### src/rtl/uart_pkg.sv
// Shared UART definitions: frame layout, parity encodings and FSM states.
package uart_pkg;

    localparam int unsigned DATA_BITS = 8;

    // Parity type encodings (PAR_TYP input)
    localparam logic PAR_EVEN = 1'b0;
    localparam logic PAR_ODD  = 1'b1;

    // Line levels for frame delimiters
    localparam logic START_BIT = 1'b0;
    localparam logic STOP_BIT  = 1'b1;

    typedef enum logic [2:0] {
        StIdle,
        StStart,
        StData,
        StParity,
        StStop
    } uart_state_e;

    // Parity bit for a data byte: even -> XOR of bits, odd -> inverted XOR.
    function automatic logic calc_parity(input logic [DATA_BITS-1:0] data,
                                         input logic                 par_typ);
        return (par_typ == PAR_EVEN) ? (^data) : ~(^data);
    endfunction

endpackage

### src/rtl/uart_tx_bit_timer.sv
// Prescale cycle counter: strobes o_bit_done on the last cycle of each bit time.
module uart_tx_bit_timer (
    input  logic       CLK,
    input  logic       RST,
    input  logic       i_en,
    input  logic       i_clear,
    input  logic [5:0] i_prescale,
    output logic       o_bit_done
);

    logic [5:0] r_cnt;
    logic [5:0] w_last;

    // Prescale 0 behaves as 1, so its terminal count is also 0.
    assign w_last     = (i_prescale == 6'd0) ? 6'd0 : i_prescale - 6'd1;
    assign o_bit_done = i_en && (r_cnt == w_last);

    // Count while enabled; restart on every bit boundary, on clear, or when idle.
    always_ff @(posedge CLK or negedge RST) begin
        if (!RST) begin
            r_cnt <= 6'd0;
        end else if (i_clear || o_bit_done || !i_en) begin
            r_cnt <= 6'd0;
        end else begin
            r_cnt <= r_cnt + 6'd1;
        end
    end

endmodule

### src/rtl/uart_tx_top.sv
// UART transmitter: start bit, 8 data bits LSB first, optional parity, one stop bit.
module uart_tx_top
    import uart_pkg::*;
(
    input  logic       CLK,
    input  logic       RST,
    input  logic [7:0] P_DATA,
    input  logic       Data_Valid,
    input  logic       PAR_EN,
    input  logic       PAR_TYP,
    input  logic [5:0] Prescale,
    output logic       TX_OUT,
    output logic       busy
);

    uart_state_e          r_state;
    uart_state_e          w_state_d;
    logic [DATA_BITS-1:0] r_data;
    logic                 r_par_en;
    logic                 r_parity;
    logic [5:0]           r_prescale;
    logic [2:0]           r_bit_idx;
    logic [2:0]           w_bit_idx_d;
    logic                 r_tx;
    logic                 w_tx_d;
    logic                 r_busy;
    logic                 w_busy_d;
    logic                 w_accept;
    logic                 w_bit_done;

    assign w_accept = (r_state == StIdle) && Data_Valid;

    uart_tx_bit_timer u_bit_timer (
        .CLK        (CLK),
        .RST        (RST),
        .i_en       (r_state != StIdle),
        .i_clear    (w_accept),
        .i_prescale (r_prescale),
        .o_bit_done (w_bit_done)
    );

    // Shadow copies of the request; the parity bit is resolved once here.
    always_ff @(posedge CLK or negedge RST) begin
        if (!RST) begin
            r_data     <= '0;
            r_par_en   <= 1'b0;
            r_parity   <= 1'b0;
            r_prescale <= 6'd0;
        end else if (w_accept) begin
            r_data     <= P_DATA;
            r_par_en   <= PAR_EN;
            r_parity   <= calc_parity(P_DATA, PAR_TYP);
            r_prescale <= Prescale;
        end
    end

    // Next-state and bit index sequencing.
    always_comb begin
        w_state_d   = r_state;
        w_bit_idx_d = r_bit_idx;
        unique case (r_state)
            StIdle: begin
                if (w_accept) begin
                    w_state_d = StStart;
                end
            end
            StStart: begin
                if (w_bit_done) begin
                    w_state_d   = StData;
                    w_bit_idx_d = 3'd0;
                end
            end
            StData: begin
                if (w_bit_done) begin
                    if (r_bit_idx == 3'(DATA_BITS - 1)) begin
                        w_bit_idx_d = 3'd0;
                        w_state_d   = r_par_en ? StParity : StStop;
                    end else begin
                        w_bit_idx_d = r_bit_idx + 3'd1;
                    end
                end
            end
            StParity: begin
                if (w_bit_done) begin
                    w_state_d = StStop;
                end
            end
            StStop: begin
                if (w_bit_done) begin
                    w_state_d = StIdle;
                end
            end
            default: begin
                w_state_d = StIdle;
            end
        endcase
    end

    // Line level and busy are decoded from the next state so both come straight from flops.
    always_comb begin
        w_tx_d   = STOP_BIT;
        w_busy_d = 1'b1;
        unique case (w_state_d)
            StIdle: begin
                w_tx_d   = STOP_BIT;
                w_busy_d = 1'b0;
            end
            StStart:  w_tx_d = START_BIT;
            StData:   w_tx_d = r_data[w_bit_idx_d];
            StParity: w_tx_d = r_parity;
            StStop:   w_tx_d = STOP_BIT;
            default: begin
                w_tx_d   = STOP_BIT;
                w_busy_d = 1'b0;
            end
        endcase
    end

    // State, index and registered outputs; reset forces an idle line immediately.
    always_ff @(posedge CLK or negedge RST) begin
        if (!RST) begin
            r_state   <= StIdle;
            r_bit_idx <= 3'd0;
            r_tx      <= STOP_BIT;
            r_busy    <= 1'b0;
        end else begin
            r_state   <= w_state_d;
            r_bit_idx <= w_bit_idx_d;
            r_tx      <= w_tx_d;
            r_busy    <= w_busy_d;
        end
    end

    assign TX_OUT = r_tx;
    assign busy   = r_busy;

endmodule

### config.mk
export PLATFORM = ihp-sg13g2
export DESIGN_NAME = uart_tx_top
export DESIGN_NICKNAME = d
export VERILOG_FILES = /design/src/rtl/uart_pkg.sv /design/src/rtl/uart_tx_bit_timer.sv /design/src/rtl/uart_tx_top.sv
export SDC_FILE = /design/constraint.sdc
export NUM_CORES = 1
export LEC_CHECK = 0
export ABC_AREA = 0
export BUFFER_PORTS_ARGS = -buffer_cell sg13g2_buf_4
export CAP_MARGIN = 25
export CORE_ASPECT_RATIO = 1.5
export CORE_MARGIN = 20
export CORE_UTILIZATION = 40
export CTS_BUF_LIST = sg13g2_buf_4 sg13g2_buf_8
export DETAILED_ROUTE_END_ITERATION = 7
export PLACE_DENSITY = 0.63
export SKIP_CTS_REPAIR_TIMING = 1
export SYNTH_ARGS = -nofsm -noshare
export SYNTH_HDL_FRONTEND = slang
export SYNTH_SLANG_ARGS = --single-unit
### constraint.sdc
create_clock -name CLK -period 2.7 [get_ports CLK]
set_clock_uncertainty 0.05 [all_clocks]
set_input_delay 0.405 -clock CLK [delete_from_list [all_inputs] [get_ports CLK]]
set_output_delay 0.405 -clock CLK [all_outputs]
set_load 0.005 [all_outputs]
Word-level counts from Yosys, hierarchy flattened
Index checks and enable logic that the tools add are counted.
Widths: inputs -> output; s select.
{"block": "word_totals", "regBits": 30, "inputBits": 19, "output_inout_bits": 2, "wordCells": 53}
{"block": "op_classes", "n_addsub": 3, "order_cmp": 1, "n_eq_ne": 10, "mux": 19, "n_bitwise": 1, "n_reduce_logical": 10}
{"op": "$mux 3", "count": 10}
{"op": "$pmux 3 s5", "count": 1}
{"op": "$eq 3x2->1 const B", "count": 4}
{"op": "$mux 6", "count": 2}
{"op": "$eq 3x3->1 const B", "count": 3}
{"op": "$reduce_xor 8->1", "count": 1}
{"op": "$add 6x1->6 const B", "count": 1}
{"op": "$eq 3x1->1 const B", "count": 2}
{"op": "$eq 6x6->1", "count": 1}
{"op": "$logic_not 6->1", "count": 1}
{"op": "$pmux 3 s2", "count": 1}
{"op": "$sub 6x1->6 const B", "count": 1}
{"op": "$lt 3x4->1 const B", "count": 1}
{"op": "$reduce_or 4->1", "count": 1}
{"op": "$add 3x1->3 const B", "count": 1}
{"op": "$bmux 1 s3", "count": 1}
{"op": "$logic_not 3->1", "count": 1}
{"op": "$mux 1", "count": 3}
{"op": "$pmux 1 s3", "count": 1}
{"op": "$reduce_bool 3->1", "count": 1}
{"op": "$logic_and 1x1->1", "count": 2}
{"op": "$logic_or 1x1->1", "count": 2}
{"op": "$logic_not 1->1", "count": 1}
{"op": "$not 1->1", "count": 1}

Logic depth before layout (Yosys ltp)
Gate-level depths: netlist of the first run.
{"block": "logic_depth", "word_depth": 9, "mapped_depth": 11, "depth_no_buf": 9}

Cells and area by module
From an unflattened synthesis of the first run, not the netlist that was laid out.
{"block": "unflattened", "hier_cells": 206, "area_unflattened_um2": 3370.9}
{"module": "uart_tx_top", "instances": 1, "cells_each": 135, "area_per_inst_um2": 2400.2, "seq_area_each_um2": 1175.7}
{"module": "uart_tx_bit_timer", "instances": 1, "cells_each": 71, "area_per_inst_um2": 970.7, "seq_area_each_um2": 293.9}

Worst setup path before layout of the first run
Ideal clock, no wire load.
{"block": "synth_timing", "path_type": "reg-to-reg", "startpoint": "reg r_prescale[0]", "endpoint": "reg r_tx, in the netlist TX_OUT", "setup_ns": 0.119, "arrival_time_ns": 1.596, "t_required_ns": 2.531, "path_slack_ns": 0.935, "path_stages_with_launch": 11, "n_path_buf": 1, "synth_period_minus_slack_ns": 1.765, "cell_sequence": "dfrbpq_1 buf_8 or4_1 o21ai_1 nand3_1 a221oi_1 nand2_2 a21o_1 a22oi_1 mux4_1 a21o_1"}
{"block": "synth_between", "elab_chain_len": 9, "word_cells_on_any_way": 19, "classes_between": "add/sub (1); eq/ne (4); mux (12); reduce/logical (2)"}
{"item": "from (decl)", "line": "uart_tx_top.sv:21", "rtl": "logic [5:0] r_prescale;"}
{"item": "from (signal assigned)", "line": "uart_tx_top.sv:53", "rtl": "r_prescale <= Prescale;"}
{"item": "$sub 6x1->6 or $logic_not 6->1 (tied branches)", "line": "uart_tx_bit_timer.sv:15", "rtl": "assign w_last = (i_prescale == 6'd0) ? 6'd0 : i_prescale - 6'd1;"}
{"item": "$mux 6 (*)", "line": "uart_tx_bit_timer.sv:15"}
{"item": "$eq 6x6->1 (*)", "line": "uart_tx_bit_timer.sv:16", "rtl": "assign o_bit_done = i_en && (r_cnt == w_last);"}
{"item": "$logic_and 1x1->1 (*)", "line": "uart_tx_bit_timer.sv:16"}
{"item": "$mux 3 (on tied branches)", "line": "uart_tx_top.sv:74, uart_tx_top.sv:68"}
{"item": "$pmux 3 s2", "line": "uart_tx_top.sv:61", "rtl": "unique case (r_state)"}
{"item": "$bmux 1 s3", "line": "uart_tx_top.sv:109", "rtl": "StData: w_tx_d = r_data[w_bit_idx_d];"}
{"item": "$mux 1 (not written as such)", "line": "uart_tx_top.sv:109"}
{"item": "$pmux 1 s3 (*)", "line": "uart_tx_top.sv:103", "rtl": "unique case (w_state_d)"}
{"item": "to (signal assigned)", "line": "uart_tx_top.sv:129", "rtl": "r_tx <= w_tx_d;"}
{"item": "to (decl)", "line": "uart_tx_top.sv:24", "rtl": "logic r_tx;"}
Mark *: on every way between the ends. The rest lies on a longest branch, timed or not. The select of a mux whose other input is x is not followed.
A chain may end at the register's enable or synchronous reset.

Worst setup path in the final report of the first run
Same ends and word-level chain as after synthesis.

==> results.py, run 1 <==
metrics = {
    "run_status": {
        "run_status": "completed",
    },
    "place": {
        "hpwlAfterDp_um": 5250,
        "portBuffers": 20,
        "gp_congestion": 0.482,
        "dp.cells": 261,
    },
    "power": {
        "p_sw_uw": 631,
        "leakagePower_uw": 0.313,
        "p_int_uw": 1340,
        "power_frac_clock": 0.118,
        "pwr-share-seq": 0.509,
        "peakVddDrop_mv": 3.29,
        "power_uw": 1970,
        "p_comb_frac": 0.373,
        "power_switching_share": 0.320,
        "power.density_nw_per_um2": 482,
    },
    "worst_setup_path": {
        "timing.critical_path.mode_cell": "a21o_1",
        "rr_worst_depth": 10,
        "endpoint_kind": "flop",
        "r2r_start": "r_prescale[0]$_DFFE_PN0P_",
        "cp_slowest_stage_delay_ns": 0.28,
        "slowest_stage": "mux4_1",
        "critPathMaxFanout": 8,
        "path_class": "flop to flop",
        "crit_chain": "buf_1 -> or4_1 -> o21ai_1 -> nand3_1 -> a221oi_1 -> nand2_2 -> a21o_1 -> a22oi_1 -> mux4_1 -> a21o_1",
        "startpoint_type": "flop",
        "worst_ep_arrival_time_ns": 2.17,
        "r2r_end": "TX_OUT$_DFF_PN1_",
        "crit_required_ns": 2.76,
        "r2r_slack_ns": 0.59,
    },
    "synth": {
        "postSynthCellCount": 236,
        "ys_top_cells_by_area": "dfrbpq_1, mux2_1, o21ai_1, xnor2_1, nand3_1",
        "synth_comb_area_leader": "simple AND/OR/NAND/NOR gates",
        "ys_top_cells_by_count": "dfrbpq_1, o21ai_1, mux2_1, nand2_1",
        "synth_simple_gate_area_frac": 0.256,
        "synthFlopType": "dfrbpq_1",
        "ys_warn_count": 1,
        "ys_seq_area_frac": 0.396,
        "synth_xor_xnor_area_share": 0.0508,
        "synth_nets": 255,
        "synth_area_leader_cell": "dfrbpq_1",
        "synth-compound-area-share": 0.137,
        "avgSynthCellArea_sq_um": 15.7,
        "synth.distinct_cells": 37,
        "synth_top_area_frac": 0.396,
        "synth_most_common_cell": "dfrbpq_1",
        "ys_ff_latch": 30,
        "muxShareOfSynthArea": 0.0889,
        "syn-cell-area_sq_um": 3710,
    },
    "clock_network": {
        "cts_sinks": 30,
        "numCtsBuffers": 9,
        "cts_tree": "done",
        "htree_levels": 3,
        "root_buffer": "buf_4",
        "clock_latency_ns": 0.22,
        "path_clk_slew_ns": 0.04,
        "cts_buffer_depth": 2,
    },
    "drt": {
        "drtAntennaViolNets": 0,
        "drt_iter0_drc": 80,
        "totalWireLength_um": 6820,
        "wl_per_cell_um": 25.1,
        "dr.pass1.iters": 4,
        "drcViolationCount": 0,
        "vias_per_cell": 6.57,
        "vias": 1788,
    },
    "floorplan": {
        "die_area_sq_um": 18800,
        "die_x_um": 119,
        "ios": 21,
        "die_h_um": 158,
        "nWellTaps": 0,
        "start_util": 0.419,
        "fp-row-count": 30,
        "fp.coreArea_sq_um": 8870,
    },
    "sta": {
        "max_freq_mhz": 474,
        "worstMarginPinSlew_ns": 0.447,
        "setup_tns_ns": 0,
        "period_share": 0.781,
        "drv_fanout": 0,
        "finalMaxSlewViolations": 0,
        "period_needed_ns": 2.11,
        "relSlewSlack": 0.822,
        "finalSetupViolCount": 0,
        "rsz0062_at_grt": "no",
        "hold_viol": 0,
    },
    "final_layout": {
        "areaGrowthSynthToFinish_pct": 10.3,
        "multi_input_area_sq_um": 1980,
        "fin_cells": 272,
        "finalNetCount": 291,
        "final_core_util": 0.462,
        "n_antenna_cell": 0,
        "regArea_sq_um": 1470,
        "nFillCells": 564,
        "drive_gt1_frac": 0.136,
    },
    "global_routing": {
        "grt_max_degree": 9,
        "grt-ovfl-total": 0,
        "grt_usage": 0.0536,
        "antenna_found_initial": 0,
        "grt_pass1_wl_um": 10900,
        "grt_pass1_vias": 1774,
    },
    "hold_path": {
        "hold_end": "r_parity$_DFFE_PN0P_",
        "hp-class": "flop to flop",
        "hold_depth": 2,
        "hp-start": "r_parity$_DFFE_PN0P_",
    },
    "job": {
        "drv_cap": 0,
    },
}
## layer usage
layer   global-route usage  up-vias  routed length, um
Metal1                   -      939                  -
Metal4             0.00182        0                444
Metal2               0.160      790               3910
Metal3              0.0663       59               2470
Metal5                   0        -                  0
## layout by cell type, fill, tap and decap left out
cell type and n:
a21o_1 4, a21oi_1 8, a21oi_2 1, a221oi_1 3
a22oi_1 6, and2_1 3, and2_2 2, and3_1 2
and4_1 6, buf_1 20, buf_4 29, dfrbpq_1 30
inv_1 15, mux2_1 15, mux2_2 1, mux4_1 1
nand2_1 15, nand2_2 1, nand2b_1 7, nand3_1 13
nand3b_1 2, nand4_1 6, nor2_1 8, nor2b_1 4
nor3_1 11, nor3_2 1, nor4_1 6, nor4_2 1
o21ai_1 29, or2_1 4, or2_2 1, or3_1 3
or4_1 1, xnor2_1 11, xor2_1 2
## power groups by stage
stage	registers [uW]	logic, uW	clock network (uW)
floorplan	954	636	0
CTS	1010	737	239
finish	1000	736	233
global route	1030	817	260
global placement	1010	732	0
detailed placement	1010	731	0
## final cells by class
cell class,count,area share
clock inverters,2,0.00266
flip-flops and latches,30,0.359
inverters,13,0.0173
repair buffers,40,0.106
clock buffers,9,0.0319
multi-input cells,178,0.483
## flip-flops by register name, indices dropped and copies added (netlist names)
signal             flops
TX_OUT                 1
busy                   1
r_bit_idx              3
r_data                 8
r_par_en               1
r_parity               1
r_prescale             6
r_state                3
u_bit_timer.r_cnt      6
## through the flow
stage / worst slack, ns / hold WS [ns] / instance area [sq um]
floorplan: 0.935 / 0.213 / 3710
global placement: 0.676 / 0.227 / 3960
detailed placement: 0.628 / 0.231 / 3960
CTS: 0.611 / 0.241 / 4100
global route: 0.479 / 0.255 / 4100
finish: 0.591 / 0.235 / 4100
## how the worst max path moves through the flow
stage | from | cells after the start | to
2_1_floorplan | r_prescale[0]$_DFFE_PN0P_ | 10 | TX_OUT$_DFF_PN1_
3_3_place_gp | r_prescale[0]$_DFFE_PN0P_ | 10 | TX_OUT$_DFF_PN1_
3_5_place_dp | r_prescale[0]$_DFFE_PN0P_ | 10 | TX_OUT$_DFF_PN1_
4_1_cts | r_prescale[0]$_DFFE_PN0P_ | 10 | TX_OUT$_DFF_PN1_
5_1_grt | r_prescale[0]$_DFFE_PN0P_ | 10 | TX_OUT$_DFF_PN1_
6_report | r_prescale[0]$_DFFE_PN0P_ | 10 | TX_OUT$_DFF_PN1_
## critical path: cells and delay by family (launching register included)
family                 cells  cell delay (ns)
buffers and inverters      1             0.15
AND/OR/NAND/NOR            3             0.54
AO/OA/AOI/OAI              5             0.79
multiplexers               1             0.28
flip-flops                 1             0.19
## cells by family (layout without fill, tap and decap cells)
family	after synthesis	in the layout
AO/OA/AOI/OAI	51	51
buffers and inverters	28	64
AND/OR/NAND/NOR	97	97
multiplexers	17	17
XOR/XNOR	13	13
flip-flops	30	30
Power figures use the tool's default switching activity.
==> run 2: changes to the inputs <==
==> constraint.sdc (replaced) <==
create_clock -name CLK -period 1.95 [get_ports CLK]
set_clock_uncertainty 0.05 [all_clocks]
set_input_delay 0.2925 -clock CLK [delete_from_list [all_inputs] [get_ports CLK]]
set_output_delay 0.2925 -clock CLK [all_outputs]
set_load 0.005 [all_outputs]
==> results.py, run 2 (same netlist as run 1, synthesis figures left out) <==
metrics = {
    "worst_setup_path": {
        "endpoint_kind": "flop",
        "r2r_end": "TX_OUT$_DFF_PN1_",
        "cpLargestDelayFamily": "compound AO/OA/AOI/OAI gates",
        "crit_required_ns": 2.01,
        "crit_chain": "buf_2 -> o21ai_1 -> a21o_1 -> nand3_1 -> a221oi_1 -> and2_2 -> buf_1 -> o21ai_1 -> nor4_1 -> mux4_1 -> a21o_1",
        "r2r_start": "r_prescale[1]$_DFFE_PN0P_",
        "r2r_slack_ns": 0.05,
        "worst_ep_arrival_time_ns": 1.96,
        "slowest_stage": "a221oi_1",
        "rr_worst_depth": 11,
        "startpoint_type": "flop",
        "path_class": "flop to flop",
        "cp_slowest_stage_delay_ns": 0.25,
        "critPathMaxFanout": 6,
        "cp_num_buf_inv": 2,
    },
    "drt": {
        "metal2_length_um": 4350,
        "vias_per_cell": 6.79,
        "totalWireLength_um": 7170,
        "drt_iter0_drc": 130,
        "vias": 1922,
        "drcViolationCount": 0,
        "wl_metal3_um": 2460,
        "dr.pass1.iters": 4,
        "wl_per_cell_um": 25.3,
        "drtAntennaViolNets": 0,
        "metal4WireLength_um": 367,
    },
    "power": {
        "power_switching_share": 0.323,
        "pwr-share-seq": 0.502,
        "leakagePower_uw": 0.306,
        "power_uw": 2800,
        "power_frac_clock": 0.115,
        "p_int_uw": 1900,
        "p_comb_frac": 0.383,
        "peakVddDrop_mv": 7.58,
        "p_sw_uw": 905,
        "power.density_nw_per_um2": 664,
    },
    "global_routing": {
        "grt-ovfl-total": 0,
        "grt_usage": 0.0555,
        "antenna_found_initial": 0,
        "grt_pass1_wl_um": 11100,
        "grt_max_degree": 9,
        "grt_pass1_vias": 1728,
    },
    "sta": {
        "relSlewSlack": 0.903,
        "hold_viol": 0,
        "setup_slack_ns": 0.0527,
        "period_needed_ns": 1.90,
        "drv_fanout": 0,
        "max_freq_mhz": 527,
        "worstMarginPinSlew_ns": 0.244,
        "finalSetupViolCount": 0,
        "finalMaxSlewViolations": 0,
        "rsz0062_at_grt": "yes",
        "hold_ws_ns": 0.213,
        "period_share": 0.973,
    },
    "floorplan": {
        "die_h_um": 158,
        "ios": 21,
        "die_x_um": 119,
        "fp-row-count": 30,
        "die_area_sq_um": 18800,
        "fp.coreArea_sq_um": 8870,
        "start_util": 0.419,
        "nWellTaps": 0,
    },
    "hold_path": {
        "hold_depth": 2,
        "hp-class": "input pin to flop",
        "hold_end": "r_prescale[3]$_DFFE_PN0P_",
        "hp-start": "Prescale[3]",
    },
    "clock_network": {
        "cts_sinks": 30,
        "path_clk_slew_ns": 0.04,
        "htree_levels": 3,
        "cts_tree": "done",
        "numCtsBuffers": 9,
        "cts_buffer_depth": 2,
        "clock_latency_ns": 0.22,
        "root_buffer": "buf_4",
    },
    "place": {
        "hpwlAfterDp_um": 5550,
        "dp_slack_ns": 0.0301,
        "dpl_cell_area_sq_um": 4010,
        "gp_congestion": 0.484,
        "portBuffers": 20,
    },
    "final_layout": {
        "largest_registers": "r_data: 8 flops, r_prescale: 6 flops, u_bit_timer.r_cnt: 6 flops",
        "final_core_util": 0.475,
        "final_cell_mix": "buf_4, o21ai_1, dfrbpq_1, buf_1",
        "finalNetCount": 302,
        "n_antenna_cell": 0,
        "largest_reg_flops": 8,
        "final_common_cell": "buf_4",
        "regMostFlops": "r_data",
        "areaGrowthSynthToFinish_pct": 13.5,
        "final_cell_area_sq_um": 4220,
        "drive_gt1_frac": 0.163,
    },
    "run_status": {
        "run_status": "completed",
    },
    "job": {
        "drv_cap": 0,
    },
}
[run 2: power groups by stage]
stage	registers (uW)	clock network, uW	logic [uW]
after floorplan	1320	0	880
after global placement	1400	0	1030
after detailed placement	1410	0	1040
after CTS	1400	330	1040
after global routing	1440	361	1180
final	1410	322	1070
[run 2: final cells by class]
| class | instances | area, sq um |
|---|---|---|
| timing repair buffer | 51 | 528 |
| inverter | 13 | 70.8 |
| clock inverter | 2 | 10.9 |
| multi-input combinational | 178 | 2000 |
| fill | 552 | 4660 |
| clock buffer | 9 | 131 |
| sequential | 30 | 1480 |
[run 2: worst max path at each step]
stage	slack (ns)	from	depth (start not counted)	end
floorplan	0.19	r_prescale[0]$_DFFE_PN0P_	10	TX_OUT$_DFF_PN1_
global placement	0.09	r_prescale[1]$_DFFE_PN0P_	11	TX_OUT$_DFF_PN1_
detailed placement	0.03	r_prescale[1]$_DFFE_PN0P_	10	TX_OUT$_DFF_PN1_
CTS	0.01	r_prescale[1]$_DFFE_PN0P_	10	TX_OUT$_DFF_PN1_
global route	-0.03	r_prescale[0]$_DFFE_PN0P_	10	TX_OUT$_DFF_PN1_
finish	0.05	r_prescale[1]$_DFFE_PN0P_	11	TX_OUT$_DFF_PN1_
[run 2: stage by stage]
stage | setup TNS, ns | instances
CTS | 0 | 279
global placement | 0 | 268
detailed placement | 0 | 268
floorplan | 0 | 236
finish | 0 | 283
global route | -0.0327 | 283
[run 2: layer usage]
metal | vias to the layer above | GRT usage | part of all wire
Metal1 | 969 | - | -
Metal2 | 875 | 0.171 | 0.61
Metal3 | 78 | 0.0657 | 0.34
Metal4 | 0 | 0 | 0.051
Metal5 | - | 0 | 0
==> run 3: changes to the inputs <==
--- a/config.mk
+++ b/config.mk
@@ -14,6 +14,7 @@
 export CTS_BUF_LIST = sg13g2_buf_4 sg13g2_buf_8
 export DETAILED_ROUTE_END_ITERATION = 7
 export PLACE_DENSITY = 0.63
+export REMOVE_ABC_BUFFERS = 1
 export SKIP_CTS_REPAIR_TIMING = 1
 export SYNTH_ARGS = -nofsm -noshare
 export SYNTH_HDL_FRONTEND = slang
==> results.py, run 3 (same netlist as run 1, synthesis figures left out) <==
metrics = {
    "clock_network": {
        "clock_latency_ns": 0.22,
        "root_buffer": "buf_4",
        "cts_sinks": 30,
        "cts_tree": "done",
        "cts_buffer_depth": 2,
        "path_clk_slew_ns": 0.04,
        "numCtsBuffers": 9,
        "htree_levels": 3,
    },
    "floorplan": {
        "ios": 21,
        "die_h_um": 158,
        "fp.coreArea_sq_um": 8870,
        "fp-row-count": 30,
        "die_area_sq_um": 18800,
        "die_x_um": 119,
        "nWellTaps": 0,
        "start_util": 0.419,
    },
    "hold_path": {
        "hp-class": "input pin to flop",
    },
    "global_routing": {
        "grt_max_degree": 9,
        "grt_pass1_wl_um": 11200,
        "grt-ovfl-total": 0,
        "grt_pass1_vias": 1819,
        "antenna_found_initial": 0,
        "grt_usage": 0.0555,
    },
    "place": {
        "dp.cells": 267,
        "gp_congestion": 0.485,
        "hpwlAfterDp_um": 5410,
        "portBuffers": 20,
    },
    "final_layout": {
        "largest_reg_flops": 8,
        "final_common_cell": "buf_4",
        "n_antenna_cell": 0,
        "drive_gt1_frac": 0.168,
        "finalNetCount": 305,
        "regMostFlops": "r_data",
        "fin_cells": 286,
        "final_cell_mix": "buf_4, o21ai_1, buf_1",
        "areaGrowthSynthToFinish_pct": 14.2,
        "largest_registers": "r_data: 8 flops, r_prescale: 6 flops, u_bit_timer.r_cnt: 6 flops",
    },
    "sta": {
        "finalMaxSlewViolations": 0,
        "hold_viol": 0,
        "hold_ws_ns": 0.209,
        "period_share": 0.958,
        "relSlewSlack": 0.899,
        "max_freq_mhz": 535,
        "finalSetupViolCount": 0,
        "worstMarginPinSlew_ns": 0.253,
        "drv_fanout": 0,
        "period_needed_ns": 1.87,
    },
    "worst_setup_path": {
        "path_class": "flop to flop",
        "endpoint_kind": "flop",
        "critPathMaxFanout": 8,
        "worst_ep_arrival_time_ns": 1.93,
        "crit_required_ns": 2.01,
        "startpoint_type": "flop",
    },
    "power": {
        "power.density_nw_per_um2": 664,
        "peakVddDrop_mv": 3.40,
        "leakagePower_uw": 0.306,
        "power_uw": 2820,
    },
    "drt": {
        "vias": 1907,
        "drtAntennaViolNets": 0,
        "drt_iter0_drc": 124,
        "drcViolationCount": 0,
        "wl_per_cell_um": 25.1,
        "vias_per_cell": 6.67,
        "totalWireLength_um": 7190,
        "dr.pass1.iters": 4,
    },
    "job": {
        "drv_cap": 0,
    },
    "run_status": {
        "run_status": "completed",
    },
}
run 3: changes by cell type in the layout (fill, tap and decap cells not counted), sizes merged:
cell,previous run,this run
buf,60,63
run 3: final timing paths:
path,start,endpoint,slack [ns],depth (start not counted)
max,r_prescale[0]$_DFFE_PN0P_,TX_OUT$_DFF_PN1_,0.08,12
min,Prescale[5],r_prescale[5]$_DFFE_PN0P_,0.21,2
max reg2reg,r_prescale[0]$_DFFE_PN0P_,TX_OUT$_DFF_PN1_,0.08,12
min reg2reg,r_parity$_DFFE_PN0P_,r_parity$_DFFE_PN0P_,0.24,2
max in group asynchronous,RST,r_data[0]$_DFFE_PN0P_,1.33,2
min in group asynchronous,RST,u_bit_timer.r_cnt[3]$_DFF_PN0_,0.23,1
run 3: layout make-up:
type / instances / area, sq um
sequential: 30 / 1480
fill: 552 / 4630
multi-input combinational: 178 / 2000
clock buffer: 9 / 131
inverter: 13 / 70.8
timing repair buffer: 54 / 552
clock inverter: 2 / 10.9
run 3: stage by stage:
stage          utilization  worst slack (ns)  instance area, sq um   TNS, ns
2_1_floorplan            -            0.0806                  3520         0
3_5_place_dp         0.451          -0.00199                  4000  -0.00199
6_report             0.478            0.0814                  4240         0
4_1_cts              0.467           -0.0212                  4140   -0.0212
3_3_place_gp         0.451            0.0399                  4000         0
5_1_grt              0.478           -0.0146                  4240   -0.0146
run 3: critical path, stage by stage, from the launching register on:
cell	delay, ns
dfrbpq_1	0.22
buf_1	0.13
or2_2	0.15
a221oi_1	0.16
or3_1	0.13
and4_1	0.17
nand2_2	0.07
buf_4	0.10
buf_1	0.09
o21ai_1	0.10
nor4_1	0.07
mux4_1	0.20
a21o_1	0.11
run 3: per-layer routing:
metal	GRT usage	wire length (um)	part of all wire
Metal2	0.164	4150	0.58
Metal3	0.0715	2630	0.37
Metal4	0	404	0.056
Metal5	0	0	0
run 3: where the power goes:
| group | internal, uW | total [uW] | switching, uW |
|---|---|---|---|
| registers | 1200 | 1400 | 207 |
| clock network | 171 | 322 | 150 |
| logic | 546 | 1090 | 546 |
